==> src/rtl/fpu_burst_writer_if.sv <==
// DRAM-side bus of the FPU burst writer: burst request, line data and
// the beat / burst-complete handshake coming back from the DRAM controller.
interface fpu_burst_writer_if #(
  parameter int ADDR_WIDTH = 32,
  parameter int LINE_BYTES = 64,
  parameter int MAX_BURST  = 8
);
  logic                       dram_request;
  logic [ADDR_WIDTH-1:0]      dram_address;
  logic [$clog2(MAX_BURST):0] dram_request_size;
  logic [8*LINE_BYTES-1:0]    write_data;
  logic                       fpu_ready;
  logic                       dram_ready;
  logic                       request_done;

  // Writer side: issues requests and presents lines.
  modport master (
    output dram_request,
    output dram_address,
    output dram_request_size,
    output write_data,
    output fpu_ready,
    input  dram_ready,
    input  request_done
  );

  // DRAM side: accepts beats and reports burst completion.
  modport slave (
    input  dram_request,
    input  dram_address,
    input  dram_request_size,
    input  write_data,
    input  fpu_ready,
    output dram_ready,
    output request_done
  );
endinterface

==> src/rtl/fpu_burst_writer.sv <==
// DRAM write-back engine: drains a width x height byte region of the
// column-organised request buffer, packs each row into LINE_BYTES lines
// and issues them as bursts of up to MAX_BURST lines with a row stride.
module fpu_burst_writer #(
  parameter int BUFFER_DEPTH = 512,
  parameter int ROWS         = 8,
  parameter int LINE_BYTES   = 64,
  parameter int MAX_BURST    = 8,
  parameter int ADDR_WIDTH   = 32
) (
  input  logic                                         clk,
  input  logic                                         rst_n,
  input  logic                                         start,
  input  logic [ADDR_WIDTH-1:0]                        base_address,
  input  logic [ADDR_WIDTH-1:0]                        stride,
  input  logic [15:0]                                  width,
  input  logic [15:0]                                  height,
  output logic                                         busy,
  output logic                                         done,
  output logic                                         cmd_error,
  output logic [$clog2(BUFFER_DEPTH)+$clog2(ROWS)-1:0] buf_rd_addr,
  input  logic [7:0]                                   buf_rd_data,
  fpu_burst_writer_if.master                           dram
);

  localparam int COL_W   = $clog2(BUFFER_DEPTH);
  localparam int ROW_W   = $clog2(ROWS);
  localparam int LB_LOG  = $clog2(LINE_BYTES);
  localparam int SIZE_W  = $clog2(MAX_BURST) + 1;
  localparam int LINE_W  = 8 * LINE_BYTES;
  localparam int FILL_W  = LB_LOG + 1;
  localparam int COLC_W  = 17 + LB_LOG;

  localparam logic [15:0]       DEPTH16   = 16'(BUFFER_DEPTH);
  localparam logic [15:0]       ROWS16    = 16'(ROWS);
  localparam logic [16:0]       MAXB17    = 17'(MAX_BURST);
  localparam logic [FILL_W-1:0] FILL_LAST = FILL_W'(LINE_BYTES);

  localparam logic [2:0] S_IDLE      = 3'd0;
  localparam logic [2:0] S_CHECK     = 3'd1;
  localparam logic [2:0] S_REQ       = 3'd2;
  localparam logic [2:0] S_FILL      = 3'd3;
  localparam logic [2:0] S_SEND      = 3'd4;
  localparam logic [2:0] S_WAIT_DONE = 3'd5;
  localparam logic [2:0] S_FIN       = 3'd6;

  logic [2:0]            state_reg;
  logic [ADDR_WIDTH-1:0] row_base_reg;      // DRAM address of byte 0 of the current row
  logic [ADDR_WIDTH-1:0] stride_reg;
  logic [15:0]           width_reg;
  logic [15:0]           height_reg;
  logic [15:0]           row_reg;
  logic [16:0]           line_reg;          // line index within the current row
  logic [16:0]           lines_per_row_reg;
  logic [SIZE_W-1:0]     beat_reg;          // line index within the current burst
  logic [FILL_W-1:0]     fill_reg;          // read slot within the line being filled
  logic                  rd_valid_reg;      // byte returning this cycle lies inside the row
  logic                  done_hold_reg;     // request_done seen before WAIT_DONE
  logic [LINE_W-1:0]     line_data_reg;
  logic [ADDR_WIDTH-1:0] addr_reg;
  logic [SIZE_W-1:0]     size_reg;

  logic                  cmd_illegal;
  logic                  cmd_empty;
  logic [16:0]           width_round;
  logic [16:0]           lines_calc;
  logic [COLC_W-1:0]     col_calc;

  // Lines in the next burst: the remainder of the row, capped at MAX_BURST.
  function automatic logic [SIZE_W-1:0] burst_len(input logic [16:0] remaining);
    if (remaining > MAXB17) begin
      return SIZE_W'(MAX_BURST);
    end
    return remaining[SIZE_W-1:0];
  endfunction

  // Byte offset of a line within its row.
  function automatic logic [ADDR_WIDTH-1:0] line_offset(input logic [16:0] line);
    return ADDR_WIDTH'(line) << LB_LOG;
  endfunction

  assign cmd_illegal = (width_reg > DEPTH16) || (height_reg > ROWS16);
  assign cmd_empty   = (width_reg == 16'd0) || (height_reg == 16'd0);
  assign width_round = {1'b0, width_reg} + 17'(LINE_BYTES - 1);
  assign lines_calc  = width_round >> LB_LOG;
  assign col_calc    = (COLC_W'(line_reg) << LB_LOG) + COLC_W'(fill_reg);

  assign busy      = (state_reg != S_IDLE) && (state_reg != S_FIN);
  assign done      = (state_reg == S_FIN);
  assign cmd_error = (state_reg == S_CHECK) && cmd_illegal;

  // Buffer address is only driven while reading so it rests at zero.
  assign buf_rd_addr = (state_reg == S_FILL) ?
                       {col_calc[COL_W-1:0], row_reg[ROW_W-1:0]} : '0;

  assign dram.dram_request      = (state_reg == S_REQ);
  assign dram.dram_address      = addr_reg;
  assign dram.dram_request_size = size_reg;
  assign dram.write_data        = line_data_reg;
  assign dram.fpu_ready         = (state_reg == S_SEND);

  // Command sequencer: validate, then per row walk bursts, per burst fill and send lines.
  always_ff @(posedge clk) begin
    if (!rst_n) begin
      state_reg         <= S_IDLE;
      row_base_reg      <= '0;
      stride_reg        <= '0;
      width_reg         <= '0;
      height_reg        <= '0;
      row_reg           <= '0;
      line_reg          <= '0;
      lines_per_row_reg <= '0;
      beat_reg          <= '0;
      fill_reg          <= '0;
      rd_valid_reg      <= 1'b0;
      done_hold_reg     <= 1'b0;
      line_data_reg     <= '0;
      addr_reg          <= '0;
      size_reg          <= '0;
    end else begin
      case (state_reg)
        S_IDLE: begin
          if (start) begin
            row_base_reg <= base_address;
            stride_reg   <= stride;
            width_reg    <= width;
            height_reg   <= height;
            state_reg    <= S_CHECK;
          end
        end

        S_CHECK: begin
          if (cmd_illegal) begin
            state_reg <= S_IDLE;
          end else if (cmd_empty) begin
            state_reg <= S_FIN;
          end else begin
            row_reg           <= '0;
            line_reg          <= '0;
            lines_per_row_reg <= lines_calc;
            addr_reg          <= row_base_reg;
            size_reg          <= burst_len(lines_calc);
            state_reg         <= S_REQ;
          end
        end

        S_REQ: begin
          fill_reg      <= '0;
          beat_reg      <= '0;
          done_hold_reg <= 1'b0;
          state_reg     <= S_FILL;
        end

        // Slot 0..LINE_BYTES-1 issues reads; each following slot shifts in the
        // byte returned for the previous read, so one extra slot drains the pipe.
        S_FILL: begin
          done_hold_reg <= done_hold_reg | dram.request_done;
          rd_valid_reg  <= (col_calc < COLC_W'(width_reg));
          if (fill_reg != '0) begin
            line_data_reg <= {line_data_reg[LINE_W-9:0],
                              (rd_valid_reg ? buf_rd_data : 8'h00)};
          end
          if (fill_reg == FILL_LAST) begin
            state_reg <= S_SEND;
          end else begin
            fill_reg <= fill_reg + FILL_W'(1);
          end
        end

        S_SEND: begin
          done_hold_reg <= done_hold_reg | dram.request_done;
          if (dram.dram_ready) begin
            line_reg <= line_reg + 17'd1;
            if (beat_reg == size_reg - SIZE_W'(1)) begin
              state_reg <= S_WAIT_DONE;
            end else begin
              beat_reg  <= beat_reg + SIZE_W'(1);
              fill_reg  <= '0;
              state_reg <= S_FILL;
            end
          end
        end

        S_WAIT_DONE: begin
          if (dram.request_done || done_hold_reg) begin
            done_hold_reg <= 1'b0;
            if (line_reg < lines_per_row_reg) begin
              addr_reg  <= row_base_reg + line_offset(line_reg);
              size_reg  <= burst_len(lines_per_row_reg - line_reg);
              state_reg <= S_REQ;
            end else if ((row_reg + 16'd1) < height_reg) begin
              row_reg      <= row_reg + 16'd1;
              row_base_reg <= row_base_reg + stride_reg;
              line_reg     <= '0;
              addr_reg     <= row_base_reg + stride_reg;
              size_reg     <= burst_len(lines_per_row_reg);
              state_reg    <= S_REQ;
            end else begin
              state_reg <= S_FIN;
            end
          end
        end

        S_FIN: begin
          state_reg <= S_IDLE;
        end

        default: begin
          state_reg <= S_IDLE;
        end
      endcase
    end
  end

endmodule

==> src/flat_wrapper.sv <==
// flat-port wrapper written by rule: the top's interface ports become plain ports
module fpu_burst_writer_flat 
#(
  parameter int BUFFER_DEPTH = 512,
  parameter int ROWS         = 8,
  parameter int LINE_BYTES   = 64,
  parameter int MAX_BURST    = 8,
  parameter int ADDR_WIDTH   = 32
)
  (clk, rst_n, start, base_address, stride, width, height, busy, done, cmd_error, buf_rd_addr, buf_rd_data, dram_dram_request, dram_dram_address, dram_dram_request_size, dram_write_data, dram_fpu_ready, dram_dram_ready, dram_request_done);
  fpu_burst_writer_if #(.ADDR_WIDTH(ADDR_WIDTH), .LINE_BYTES(LINE_BYTES), .MAX_BURST(MAX_BURST)) dram_i ();
  input  logic clk;
  input  logic rst_n;
  input  logic start;
  input  logic [ADDR_WIDTH-1:0] base_address;
  input  logic [ADDR_WIDTH-1:0] stride;
  input  logic [15:0] width;
  input  logic [15:0] height;
  output logic busy;
  output logic done;
  output logic cmd_error;
  output logic [$clog2(BUFFER_DEPTH)+$clog2(ROWS)-1:0] buf_rd_addr;
  input  logic [7:0] buf_rd_data;
  output wire logic [$bits(dram_i.dram_request)-1:0] dram_dram_request;
  output wire logic [$bits(dram_i.dram_address)-1:0] dram_dram_address;
  output wire logic [$bits(dram_i.dram_request_size)-1:0] dram_dram_request_size;
  output wire logic [$bits(dram_i.write_data)-1:0] dram_write_data;
  output wire logic [$bits(dram_i.fpu_ready)-1:0] dram_fpu_ready;
  input wire logic [$bits(dram_i.dram_ready)-1:0] dram_dram_ready;
  input wire logic [$bits(dram_i.request_done)-1:0] dram_request_done;
  assign dram_dram_request = dram_i.dram_request;
  assign dram_dram_address = dram_i.dram_address;
  assign dram_dram_request_size = dram_i.dram_request_size;
  assign dram_write_data = dram_i.write_data;
  assign dram_fpu_ready = dram_i.fpu_ready;
  assign dram_i.dram_ready = dram_dram_ready;
  assign dram_i.request_done = dram_request_done;
  fpu_burst_writer #(.BUFFER_DEPTH(BUFFER_DEPTH), .ROWS(ROWS), .LINE_BYTES(LINE_BYTES), .MAX_BURST(MAX_BURST), .ADDR_WIDTH(ADDR_WIDTH)) u_core (.clk(clk), .rst_n(rst_n), .start(start), .base_address(base_address), .stride(stride), .width(width), .height(height), .busy(busy), .done(done), .cmd_error(cmd_error), .buf_rd_addr(buf_rd_addr), .buf_rd_data(buf_rd_data), .dram(dram_i));
endmodule
==> config.mk <==
export PLATFORM = ihp-sg13g2
export DESIGN_NAME = fpu_burst_writer_flat
export DESIGN_NICKNAME = d
export VERILOG_FILES = /design/src/rtl/fpu_burst_writer_if.sv /design/src/rtl/fpu_burst_writer.sv /design/src/flat_wrapper.sv
export SDC_FILE = /design/constraint.sdc
export NUM_CORES = 2
export LEC_CHECK = 0
export BUFFER_PORTS_ARGS = -buffer_cell sg13g2_buf_2
export CAP_MARGIN = 20
export CORE_AREA = 22 22 439 442
export CTS_BUF_LIST = sg13g2_buf_2 sg13g2_buf_4 sg13g2_buf_8
export DETAILED_ROUTE_END_ITERATION = 12
export DIE_AREA = 0 0 461 464
export PLACE_DENSITY = 0.63
export SETUP_SLACK_MARGIN = 0.02
export SYNTH_ARGS = -nofsm -noshare
export SYNTH_HDL_FRONTEND = slang
export SYNTH_SLANG_ARGS = --single-unit
export TNS_END_PERCENT = 20
==> constraint.sdc <==
create_clock -name clk -period 2.25 [get_ports clk]
set_input_delay 0.225 -clock clk [delete_from_list [all_inputs] [get_ports clk]]
set_output_delay 0.225 -clock clk [all_outputs]
set_load 0.1 [all_outputs]
==> ihp-sg13g2_excerpts/config.mk <==
# Some lines of ihp-sg13g2/config.mk
# The design's config.mk overrides what is set with ?=.
export DONT_USE_CELLS += \
sg13g2_lgcp_1 \
sg13g2_sighold \
sg13g2_slgcp_1 \
sg13g2_dfrbp_2
export CORE_MARGIN ?= 17.5
export PLACE_DENSITY ?= 0.65
export MIN_ROUTING_LAYER    ?= Metal2
export MAX_ROUTING_LAYER    ?= Metal5
==> ihp-sg13g2_excerpts/tech.lef <==
# Some lines of ihp-sg13g2/lef/sg13g2_tech.lef
LAYER Metal1
  TYPE ROUTING ;
  DIRECTION HORIZONTAL ;
  PITCH 0.42 ;
  WIDTH 0.16 ;
END Metal1
LAYER Metal2
  TYPE ROUTING ;
  DIRECTION VERTICAL ;
  PITCH 0.48 ;
  WIDTH 0.20 ;
END Metal2
LAYER Metal3
  TYPE ROUTING ;
  DIRECTION HORIZONTAL ;
  PITCH 0.42 ;
  WIDTH 0.20 ;
END Metal3
LAYER Metal4
  TYPE ROUTING ;
  DIRECTION VERTICAL ;
  PITCH 0.48 ;
  WIDTH 0.20 ;
END Metal4
LAYER Metal5
  TYPE ROUTING ;
  DIRECTION HORIZONTAL ;
  PITCH 0.42 ;
  WIDTH 0.20 ;
END Metal5
# Some lines of ihp-sg13g2/lef/sg13g2_stdcell.lef
SITE CoreSite
  CLASS CORE ;
  SIZE 0.48 BY 3.78 ;
END CoreSite
==> ihp-sg13g2_excerpts/setRC.tcl <==
# Some lines of ihp-sg13g2/setRC.tcl
# Resistance in kohm and capacitance in pF, per um of wire. Final timing uses extracted values instead.
set_layer_rc -layer Metal2 -resistance 2.53519E-03 -capacitance 1.69121E-04
set_layer_rc -layer Metal3 -resistance 1.54329E-03 -capacitance 1.82832E-04
set_layer_rc -layer Metal4 -resistance 6.31424E-04 -capacitance 1.66454E-04
set_layer_rc -layer Metal5 -resistance 6.84051E-04 -capacitance 8.57431E-05
set_wire_rc -signal -resistance 2.07259E-03 -capacitance 1.73072E-04
set_wire_rc -clock -resistance 2.48603E-03 -capacitance 1.44812E-04
==> ihp-sg13g2_excerpts/cells.lib <==
/* An excerpt, not the whole library; the values are those that the flow read. It holds, for a
   selection of cell families, the type with the most instances after synthesis. Some cells of the
   worst setup path after synthesis are included. Delay tables are given for some arcs of that path,
   cut to the rows and columns near its slews and loads. Of an arc's conditions, only those that set
   its delay on the path are kept. Other cells, attributes and tables are omitted. */
/* ihp-sg13g2/lib/sg13g2_stdcell_typ_1p20V_25C.lib */
library (sg13g2_stdcell_typ_1p20V_25C) {
  delay_model : table_lookup;
  capacitive_load_unit (1,pf);
  leakage_power_unit : "1pW";
  time_unit : "1ns";
  voltage_unit : "1V";
  input_threshold_pct_fall : 50;
  input_threshold_pct_rise : 50;
  nom_temperature : 25;
  nom_voltage : 1.2;
  output_threshold_pct_fall : 50;
  output_threshold_pct_rise : 50;
  slew_lower_threshold_pct_fall : 20;
  slew_lower_threshold_pct_rise : 20;
  slew_upper_threshold_pct_fall : 80;
  slew_upper_threshold_pct_rise : 80;
  operating_conditions (sg13g2_stdcell_typ_1p20V_25C) {
    process : 1;
    temperature : 25;
    voltage : 1.2;
  }
  lu_table_template (TIMING_DELAY_7x7ds1) {
    variable_1 : input_net_transition;
    variable_2 : total_output_net_capacitance;
  }
  cell (sg13g2_a21oi_1) {
    area : 9.072;
    cell_leakage_power : 114.477;
    pin (Y) {
      direction : "output";
      function : "!((A1*A2)+B1)";
    }
    pin (A1) {
      direction : "input";
      capacitance : 0.00301392;
      rise_capacitance : 0.00298592;
      fall_capacitance : 0.00304192;
    }
    pin (A2) {
      direction : "input";
      capacitance : 0.00304949;
      rise_capacitance : 0.00309582;
      fall_capacitance : 0.00300316;
    }
    pin (B1) {
      direction : "input";
      capacitance : 0.00287829;
      rise_capacitance : 0.0029488;
      fall_capacitance : 0.00280779;
    }
  }
  cell (sg13g2_a221oi_1) {
    area : 14.5152;
    pin (Y) {
      direction : "output";
      function : "!((A1*A2)+(B1*B2)+C1)";
      timing () {
        related_pin : "A2";
        timing_sense : negative_unate;
        timing_type : combinational;
        when : "(A1 * !B1 * !B2 * !C1)";
        cell_fall (TIMING_DELAY_7x7ds1) {
          index_1 ("0.0186, 0.0966");
          index_2 ("0.001, 0.0234, 0.039");
          values ( \
            "0.0552026, 0.155315, 0.220844", \
            "0.0883934, 0.192661, 0.25844" \
          );
        }
      }
    }
    pin (A1) {
      direction : "input";
      capacitance : 0.00296655;
      rise_capacitance : 0.00294125;
      fall_capacitance : 0.00299185;
    }
    pin (A2) {
      direction : "input";
      capacitance : 0.00300247;
      rise_capacitance : 0.00305076;
      fall_capacitance : 0.00295419;
    }
    pin (B1) {
      direction : "input";
      capacitance : 0.00292453;
      rise_capacitance : 0.00291621;
      fall_capacitance : 0.00293285;
    }
    pin (B2) {
      direction : "input";
      capacitance : 0.00302059;
      rise_capacitance : 0.00308525;
      fall_capacitance : 0.00295594;
    }
    pin (C1) {
      direction : "input";
      capacitance : 0.0028559;
      rise_capacitance : 0.00293337;
      fall_capacitance : 0.00277843;
    }
  }
  cell (sg13g2_buf_1) {
    area : 7.2576;
    cell_leakage_power : 110.317;
    pin (X) {
      direction : "output";
      function : "A";
    }
    pin (A) {
      direction : "input";
      capacitance : 0.00226339;
      rise_capacitance : 0.00229273;
      fall_capacitance : 0.00223405;
    }
  }
  cell (sg13g2_buf_4) {
    area : 14.5152;
    pin (X) {
      direction : "output";
      function : "A";
      timing () {
        related_pin : "A";
        timing_sense : positive_unate;
        timing_type : combinational;
        cell_fall (TIMING_DELAY_7x7ds1) {
          index_1 ("0.0186, 0.0966, 0.174");
          index_2 ("0.001, 0.0936");
          values ( \
            "0.0624446, 0.126646", \
            "0.0998451, 0.165055", \
            "0.124525, 0.191821" \
          );
        }
      }
    }
    pin (A) {
      direction : "input";
      capacitance : 0.00370215;
      rise_capacitance : 0.0038592;
      fall_capacitance : 0.00354511;
    }
  }
  cell (sg13g2_dfrbpq_1) {
    area : 48.9888;
    cell_leakage_power : 510.516;
    pin (Q) {
      direction : "output";
      function : "IQ";
      timing () {
        related_pin : "CLK";
        timing_sense : non_unate;
        timing_type : rising_edge;
        cell_rise (TIMING_DELAY_7x7ds1) {
          index_1 ("0.0186, 0.0966");
          index_2 ("0.001, 0.0234");
          values ( \
            "0.156312, 0.221556", \
            "0.193883, 0.259702" \
          );
        }
      }
    }
    pin (CLK) {
      direction : "input";
      capacitance : 0.00276968;
      rise_capacitance : 0.00296935;
      fall_capacitance : 0.00253673;
    }
    pin (D) {
      direction : "input";
      capacitance : 0.00141962;
      rise_capacitance : 0.00140953;
      fall_capacitance : 0.00142972;
    }
    pin (RESET_B) {
      direction : "input";
      capacitance : 0.00508666;
      rise_capacitance : 0.00509659;
      fall_capacitance : 0.00507838;
    }
    ff (IQ,IQN) {
      clear : "RESET_B'";
      clocked_on : "CLK";
      next_state : "D";
    }
  }
  cell (sg13g2_nand2_1) {
    area : 7.2576;
    cell_leakage_power : 81.2456;
    pin (Y) {
      direction : "output";
      function : "!(A*B)";
    }
    pin (A) {
      direction : "input";
      capacitance : 0.00288593;
      rise_capacitance : 0.00292764;
      fall_capacitance : 0.00284422;
    }
    pin (B) {
      direction : "input";
      capacitance : 0.00297812;
      rise_capacitance : 0.00309603;
      fall_capacitance : 0.0028602;
    }
  }
  cell (sg13g2_nand3_1) {
    area : 9.072;
    pin (Y) {
      direction : "output";
      function : "!(A*B*C)";
      timing () {
        related_pin : "B";
        timing_sense : negative_unate;
        timing_type : combinational;
        cell_fall (TIMING_DELAY_7x7ds1) {
          index_1 ("0.0186, 0.0966");
          index_2 ("0.001, 0.0234");
          values ( \
            "0.0533148, 0.188643", \
            "0.0793009, 0.223065" \
          );
        }
      }
    }
    pin (A) {
      direction : "input";
      capacitance : 0.00287977;
      rise_capacitance : 0.00291574;
      fall_capacitance : 0.0028438;
    }
    pin (B) {
      direction : "input";
      capacitance : 0.00300949;
      rise_capacitance : 0.00311491;
      fall_capacitance : 0.00290407;
    }
    pin (C) {
      direction : "input";
      capacitance : 0.00297917;
      rise_capacitance : 0.00310025;
      fall_capacitance : 0.00285809;
    }
  }
  cell (sg13g2_nor2_1) {
    area : 7.2576;
    cell_leakage_power : 82.9235;
    pin (Y) {
      direction : "output";
      function : "!(A+B)";
    }
    pin (A) {
      direction : "input";
      capacitance : 0.00304068;
      rise_capacitance : 0.00301218;
      fall_capacitance : 0.00306918;
    }
    pin (B) {
      direction : "input";
      capacitance : 0.00291906;
      rise_capacitance : 0.00299277;
      fall_capacitance : 0.00284534;
    }
  }
  cell (sg13g2_nor2b_2) {
    area : 12.7008;
    pin (Y) {
      direction : "output";
      function : "!(A+!B_N)";
      timing () {
        related_pin : "B_N";
        timing_sense : positive_unate;
        timing_type : combinational;
        cell_rise (TIMING_DELAY_7x7ds1) {
          index_1 ("0.0186, 0.0966");
          index_2 ("0.001, 0.0468");
          values ( \
            "0.0785573, 0.213982", \
            "0.116584, 0.252127" \
          );
        }
      }
    }
    pin (A) {
      direction : "input";
      capacitance : 0.00567165;
      rise_capacitance : 0.00582798;
      fall_capacitance : 0.00551533;
    }
    pin (B_N) {
      direction : "input";
      capacitance : 0.00268047;
      rise_capacitance : 0.00272502;
      fall_capacitance : 0.00263592;
    }
  }
  cell (sg13g2_o21ai_1) {
    area : 9.072;
    pin (Y) {
      direction : "output";
      function : "!((A1+A2)*B1)";
      timing () {
        related_pin : "A1";
        timing_sense : negative_unate;
        timing_type : combinational;
        cell_rise (TIMING_DELAY_7x7ds1) {
          index_1 ("0.0186, 0.0966");
          index_2 ("0.001, 0.0234");
          values ( \
            "0.0668415, 0.223627", \
            "0.0953483, 0.256032" \
          );
        }
      }
    }
    pin (A1) {
      direction : "input";
      capacitance : 0.00337155;
      rise_capacitance : 0.00346418;
      fall_capacitance : 0.00327892;
    }
    pin (A2) {
      direction : "input";
      capacitance : 0.0033406;
      rise_capacitance : 0.00352754;
      fall_capacitance : 0.00315366;
    }
    pin (B1) {
      direction : "input";
      capacitance : 0.00320963;
      rise_capacitance : 0.00329962;
      fall_capacitance : 0.00311964;
    }
  }
  cell (sg13g2_or3_1) {
    area : 12.7008;
    pin (X) {
      direction : "output";
      function : "(A+B+C)";
      timing () {
        related_pin : "B";
        timing_sense : positive_unate;
        timing_type : combinational;
        cell_fall (TIMING_DELAY_7x7ds1) {
          index_1 ("0.0186, 0.0966");
          index_2 ("0.001, 0.0234");
          values ( \
            "0.128107, 0.203094", \
            "0.156272, 0.231527" \
          );
        }
      }
    }
    pin (A) {
      direction : "input";
      capacitance : 0.00259423;
      rise_capacitance : 0.00260481;
      fall_capacitance : 0.00258366;
    }
    pin (B) {
      direction : "input";
      capacitance : 0.00252763;
      rise_capacitance : 0.00256438;
      fall_capacitance : 0.00249088;
    }
    pin (C) {
      direction : "input";
      capacitance : 0.00240308;
      rise_capacitance : 0.00249939;
      fall_capacitance : 0.00230678;
    }
  }
}
=== Yosys cells after proc, flatten, opt, wreduce, memory -nomap -nowiden ===
Cells that the tools add are included.

* Add/subtract/negate cells: 10
* Order comparisons: 8
* Eq/ne operators: 20
* Multiplexer cells: 72
* Bitwise logic cells: 3
* Reduce and logical (&&, ||, !) cells: 28

{| class="wikitable"
|+ Operator list
! operator !! count
|-
| $mux W32 || 8
|-
| $pmux W32 S2 || 2
|-
| $mux W17 || 6
|-
| $mux W16 || 5
|-
| $mux W4 || 13
|-
| $pmux W17 S3 || 1
|-
| $add A32 B23 Y32 || 1
|-
| $add A32 B32 Y32 || 1
|-
| $logic_not A16 Y1 || 2
|-
| $pmux W16 S2 || 1
|-
| $mux W3 || 9
|-
| $add A23 B7 Y23 || 1
|-
| $lt A23 B16 Y1 || 1
|-
| $gt A11 B4 Y1 const B || 2
|-
| $mux W7 || 3
|-
| $pmux W7 S3 || 1
|-
| $pmux W3 S6 || 1
|-
| $add A16 B6 Y17 const B || 1
|-
| $add A17 B1 Y17 const B || 1
|-
| $gt A17 B4 Y1 const B || 1
|-
| $lt A17 B11 Y1 || 1
|-
| $mux W1 || 17
|-
| $sub A11 B17 Y17 || 1
|-
| $add A16 B1 Y16 const B || 1
|-
| 34 further kinds || 60
|}

* Flip-flop bits (word level): 704
* Input bits: 109
* Output and inout bits: 565
* Word-level logic and storage cells: 156

=== Depth between registers and ports, before layout ===
* Word-level depth: 12
* Gate-level depth with buffers: 19

=== Least setup slack after synthesis ===
Ideal clock, no wire load.

* Path kind: flip-flop to flip-flop
* Start: reg u_core.line_reg[0]
* End: reg u_core.line_reg[13]
* Setup time: 0.121 ns
* Arrival: 2.099 ns
* Data required time: 2.129 ns
* Slack: 0.030 ns
* Stages on the path, launching flop included: 20
* Path buffers: 7
* Clock period less this slack: 2.220 ns
* Cells stage by stage: dfrbpq_1 -> buf_8 -> nor2b_2 -> a221oi_1 -> buf_4 -> o21ai_1 -> a221oi_1 -> buf_1 -> o21ai_1 -> a21o_2 -> buf_8 -> nand3_1 -> buf_4 -> nor3_2 -> a221oi_1 -> buf_4 -> or3_1 -> buf_4 -> or3_1 -> a21oi_2

* Word-level cells in the longest chain between the ends: 3
* Elaborated cells between the ends (all ways): 6

{| class="wikitable"
|+ RTL lines
! what !! line !! RTL
|-
| start, declared || fpu_burst_writer.sv:53 || <nowiki>logic [16:0] line_reg;</nowiki>
|-
| start signal, assigned || fpu_burst_writer.sv:173 || <nowiki>line_reg <= line_reg + 17'd1;</nowiki>
|-
| $add A17 B1 Y17 / $lt A17 B11 Y1 (equally long branches) || fpu_burst_writer.sv:173, fpu_burst_writer.sv:187 ||
|-
| $mux W17 / $ne A2 B2 Y1 (equally long branches) || - ||
|-
| $pmux W17 S3 / $reduce_and A7 Y1 (equally long branches) || - ||
|}

Parallel ways exist; a longest one is shown, timed or not. The select of a mux whose other input is x is not followed.
A chain may end at the register's enable or synchronous reset.

=== Final worst setup path ===
* Start: reg u_core.row_reg[2]
* End: reg u_core.line_reg[13]

* Word-level cells in the longest chain between the ends: 4

{| class="wikitable"
|+ RTL lines
! what !! line !! RTL
|-
| start, declared || fpu_burst_writer.sv:52 || <nowiki>logic [15:0] row_reg;</nowiki>
|-
| start signal, assigned || fpu_burst_writer.sv:192 || <nowiki>row_reg <= row_reg + 16'd1;</nowiki>
|-
| $add A16 B1 Y16 || fpu_burst_writer.sv:191 || <nowiki>end else if ((row_reg + 16'd1) < height_reg) begin</nowiki>
|-
| $lt A16 B16 Y1 || fpu_burst_writer.sv:191 ||
|-
| $ne A2 B1 Y1 (no source line) || - ||
|-
| $reduce_and A7 Y1 (no source line) || - ||
|}

No other way between the ends.

=== The excerpt's cells in the synthesized netlist ===
{| class="wikitable"
|+ Cells by type
! cell !! count !! area of all instances (µm²)
|-
| nand2_1 || 1180 || 8564.0
|-
| dfrbpq_1 || 704 || 34488.1
|-
| a21oi_1 || 632 || 5733.5
|-
| buf_1 || 386 || 2801.4
|-
| nor2_1 || 223 || 1618.4
|-
| o21ai_1 || 184 || 1669.2
|-
| nand3_1 || 61 || 553.4
|-
| a221oi_1 || 37 || 537.1
|-
| buf_4 || 13 || 188.7
|-
| or3_1 || 12 || 152.4
|-
| nor2b_2 || 1 || 12.7
|-
| types not in the excerpt (25) || 821 || 9155.1
|-
| total || 4254 || 65474.1
|}

=== Slew, load and delay along the worst setup path after synthesis ===
Ideal clock, no wire load.

* Path kind: flip-flop to flip-flop
* Launch clock arrival: 0.0000 ns

{| class="wikitable"
|+ Arcs
! cell !! timing arc !! edges !! slew at the input (ns) !! fanout !! load (pF) !! cell delay (ns) !! output arrival (ns)
|-
| dfrbpq_1 || CLK->Q || rise->rise || 0.0000 || 1 || 0.0087 || 0.1698 || 0.1698
|-
| buf_8 || A->X || rise->rise || 0.0467 || 8 || 0.0278 || 0.0801 || 0.2498
|-
| nor2b_2 || B_N->Y || rise->rise || 0.0286 || 3 || 0.0118 || 0.1154 || 0.3653
|-
| a221oi_1 || B2->Y || rise->fall || 0.0694 || 1 || 0.0036 || 0.0808 || 0.4461
|-
| buf_4 || A->X || fall->fall || 0.0709 || 4 || 0.0123 || 0.0954 || 0.5415
|-
| o21ai_1 || A2->Y || fall->rise || 0.0264 || 1 || 0.0030 || 0.0759 || 0.6174
|-
| a221oi_1 || A2->Y || rise->fall || 0.0696 || 1 || 0.0022 || 0.0826 || 0.7000
|-
| buf_1 || A->X || fall->fall || 0.0743 || 4 || 0.0113 || 0.1020 || 0.8021
|-
| o21ai_1 || A1->Y || fall->rise || 0.0458 || 3 || 0.0091 || 0.1336 || 0.9357
|-
| a21o_2 || A1->X || rise->rise || 0.1332 || 1 || 0.0087 || 0.1502 || 1.0859
|-
| buf_8 || A->X || rise->rise || 0.0391 || 4 || 0.0111 || 0.0698 || 1.1557
|-
| nand3_1 || B->Y || rise->fall || 0.0202 || 1 || 0.0036 || 0.0692 || 1.2249
|-
| buf_4 || A->X || fall->fall || 0.0613 || 6 || 0.0187 || 0.0953 || 1.3203
|-
| nor3_2 || A->Y || fall->rise || 0.0306 || 3 || 0.0093 || 0.1108 || 1.4311
|-
| a221oi_1 || B2->Y || rise->fall || 0.1031 || 1 || 0.0036 || 0.0934 || 1.5245
|-
| buf_4 || A->X || fall->fall || 0.1232 || 8 || 0.0246 || 0.1251 || 1.6496
|-
| or3_1 || A->X || fall->fall || 0.0370 || 1 || 0.0036 || 0.1479 || 1.7975
|-
| buf_4 || A->X || fall->fall || 0.0361 || 9 || 0.0272 || 0.0891 || 1.8866
|-
| or3_1 || B->X || fall->fall || 0.0360 || 1 || 0.0060 || 0.1511 || 2.0376
|-
| a21oi_2 || A2->Y || fall->rise || 0.0442 || 1 || 0.0014 || 0.0613 || 2.0989
|}

* Arrival: 2.0989 ns
* Data required time: 2.1294 ns
* Slack: 0.0305 ns

==> reports/qor.csv <==
stage,metric,value,unit
placed_design,portBuffers,673,
timing,rsz0062_at_grt,true,
global_route,grt_pass1_vias,34100,
route,wl_metal4,4640,um
timing,whs,0.0834,ns
die,fp.dieW,461,um
cells_and_area,final_common_cell,nand2_1,
synthesis,ys_types,36,
clocking,numCtsBuffers,106,
clocking,clk_pin_slew,0.04,ns
setup_path,critPathLaunchType,flop,
pwr,p_leak,5960,nW
setup_path,end_kind,flop,
synthesis,synth_area,65500,um2
global_route,grt_pass1_wl,260000,um
timing,fmax,416,MHz
timing,setup_violations,62,
clocking,htreeDepth,4,
timing,tightest_slew,0.332,ns
synthesis,synth_seq_cells,704,
pwr,p_total,29.0,mW
route,drt_first_pass_iters,5,
setup_path,reg2reg_depth,16,
route,vias,33700,
timing,fin_setup_tns,-3.40,ns
die,start_util,37.8,%
timing,min_period_over_period,107,%
cells_and_area,drive_above_1_share,16.2,%
setup_path,timing.rr.end,u_core.line_reg[13],
timing,slew_viol_final,0,
clocking,cts.sinks,704,
timing,period_minus_slack,2.41,ns
timing,slew_headroom,86.8,%
cells_and_area,syn2layout_area_growth,27.6,%
min_path,hold_path_depth,3,
synthesis,synth-seq-area-share,52.7,%
die,row_count,110,
timing,finalHoldViolCount,0,
setup_path,arrival,2.69,ns
setup_path,r2r_slack,-0.16,ns
setup_path,r2r-start,u_core.row_reg[2],
min_path,min_to,u_core.width_reg[4],
route,drtIter0Drc,1846,
timing,drv_fanout,1,
global_route,grt_usage,10.4,%
die,core,173000,um2
cells_and_area,mostFrequentLayoutCells,"nand2_1 (1,167), buf_2 (734), tiehi (704), dfrbpq_1 (694), buf_1 (624)",
timing,setup_ws,-0.156,ns
die,io_pins,674,
cells_and_area,num_antenna_cells,0,
setup_path,path_class,reg2reg,
timing,finalClockSkew,0.0195,ns
die,die_y,464,um
outcome,violations,"max-fanout violations, negative setup slack",
setup_path,crit_path_max_fanout,8,
synthesis,yosysWarnings,1,
cells_and_area,final_core_utilization,48.2,%
die,die-area,214000,um2
global_route,grt_start_max_net_pins,17,
global_route,antenna_found_initial,2,
synthesis,syn_area_per_cell,15.4,um2
min_path,hp-class,in2reg,
route,wl_per_cell,29.2,um
clocking,cts_tree,done,
min_path,hp-start,width[4],
placed_design,place_hpwl,145000,um
pwr,cellPowerDensity,347,nW/um2
setup_path,crit_required,2.54,ns
route,wirelength,178000,um
route,drc,0,
synthesis,syn_inst,4254,
placed_design,globalplace.congestion,0.612,
clocking,cts-root-buf,buf_8,
route,wl_metal3,83100,um
cells_and_area,fin_nets,6198,
route,via_per_inst,5.52,
die,tap_cells,0,
clocking,clk_latency,0.42,ns
pwr,ir_drop,11.9,mV
cells_and_area,largest_reg_flops,512,
route,wl_metal2,90300,um
outcome,status,"finished, violations left",
route,detail-route-antenna-nets,0,
run,maxCapViolCount,0,
global_route,gr-total-overflow,0,
clocking,clk_path_buf_depth,3,
[final cells by class]
type | instances | area, um2
fillers | 10400 | 89700
flip-flops and latches | 704 | 34500
multi-input cells | 3021 | 27500
repair buffers | 1465 | 13300
tie cells | 704 | 5110
clock buffers | 113 | 2670
inverters | 87 | 479
clock inverters | 6 | 36.3
[metal layers]
metal	GRT usage, %	vias to the layer above	share of wire [%]
Metal5	0	-	0.074
Metal4	0.0331	10	2.6
Metal3	17.6	731	47
Metal2	24.6	15300	51
Metal1	-	17600	-
[cell usage after synthesis]
library cell,n,area (um2)
nand2_1,1180,8560
dfrbpq_1,704,34500
a21oi_1,632,5730
buf_1,386,2800
nor2_1,223,1620
o21ai_1,184,1670
and2_1,123,1120
inv_1,87,474
mux2_1,87,1580
xnor2_1,84,1220
nor3_1,66,599
nand3_1,61,553
a22oi_1,58,629
nand2b_1,43,390
buf_2,40,363
xor2_1,40,581
a221oi_1,37,537
a21o_1,34,432
or2_1,34,308
nor4_1,29,316
nor2b_1,24,218
nand4_1,21,229
nand3b_1,14,178
buf_4,13,189
or3_1,12,152
and4_1,11,160
and3_1,10,127
or4_1,7,102
a21oi_2,2,29.0
buf_8,2,47.2
a21o_2,1,14.5
and3_2,1,12.7
nor2_2,1,10.9
nor2b_2,1,12.7
nor3_2,1,16.3
tiehi,1,7.26
[worst max-delay path: stages, from the launching register on]
cell and delay, ns:
dfrbpq_2 0.21, and4_2 0.23, nand3_1 0.13, buf_1 0.11, xor2_1 0.11, nor2_1 0.07, or4_1 0.20, o21ai_1 0.13
a221oi_1 0.10, buf_2 0.12, nor3_2 0.11, a221oi_1 0.12, buf_2 0.12, or3_1 0.21, buf_8 0.11, or3_1 0.14
a21oi_2 0.06
[report_power, final]
part / internal [mW] / switching [mW] / total [mW]
sequential: 17.5 / 0.313 / 17.8
combinational: 1.83 / 2.37 / 4.20
clock: 3.70 / 3.29 / 7.00
[worst max-delay path by stage]
stage                           start                            to  slack [ns]  depth (start not counted)
2_1_floorplan      u_core.line_reg[0]           u_core.line_reg[13]        0.03                         19
3_3_place_gp        u_core.row_reg[0]             u_core.row_reg[6]       -0.13                         15
3_5_place_dp        u_core.row_reg[0]             u_core.row_reg[6]       -0.21                         15
4_1_cts        u_core.row_base_reg[1]  u_core.dram.dram_address[29]      -0.008                         16
5_1_grt             u_core.row_reg[2]  u_core.dram.dram_address[25]       -0.32                         16
6_report            u_core.row_reg[2]           u_core.line_reg[13]       -0.16                         16
[cell families (layout without fill, tap and decap cells)]
family | Yosys count | after routing | share of synthesized area (%)
buffers and inverters | 528 | 1671 | 5.92
multiplexers | 87 | 87 | 2.41
AND/OR/NAND/NOR | 1862 | 1862 | 22.4
flip-flops | 704 | 704 | 52.7
XOR/XNOR | 124 | 124 | 2.75
other | 1 | 704 | 0.0111
AO/OA/AOI/OAI | 948 | 948 | 13.8
[what timing repair did]
item	4_1_cts	5_1_grt
hold endpoints to repair	35	13
pin swaps	25	83
gates cloned	0	0
gates resized for setup	31	94
hold buffers	35	13
setup endpoints to repair	102	102
setup buffers	43	30
[per-stage QoR]
step | setup WS (ns) | cells | area (um2)
floorplan | 0.0305 | 4957 | 70600
global placement | -0.128 | 5867 | 78900
detailed placement | -0.205 | 5869 | 78900
CTS | -0.00757 | 6066 | 82600
global route | -0.319 | 6100 | 83600
finish | -0.156 | 6100 | 83600
(Power assumes the default switching activity.)
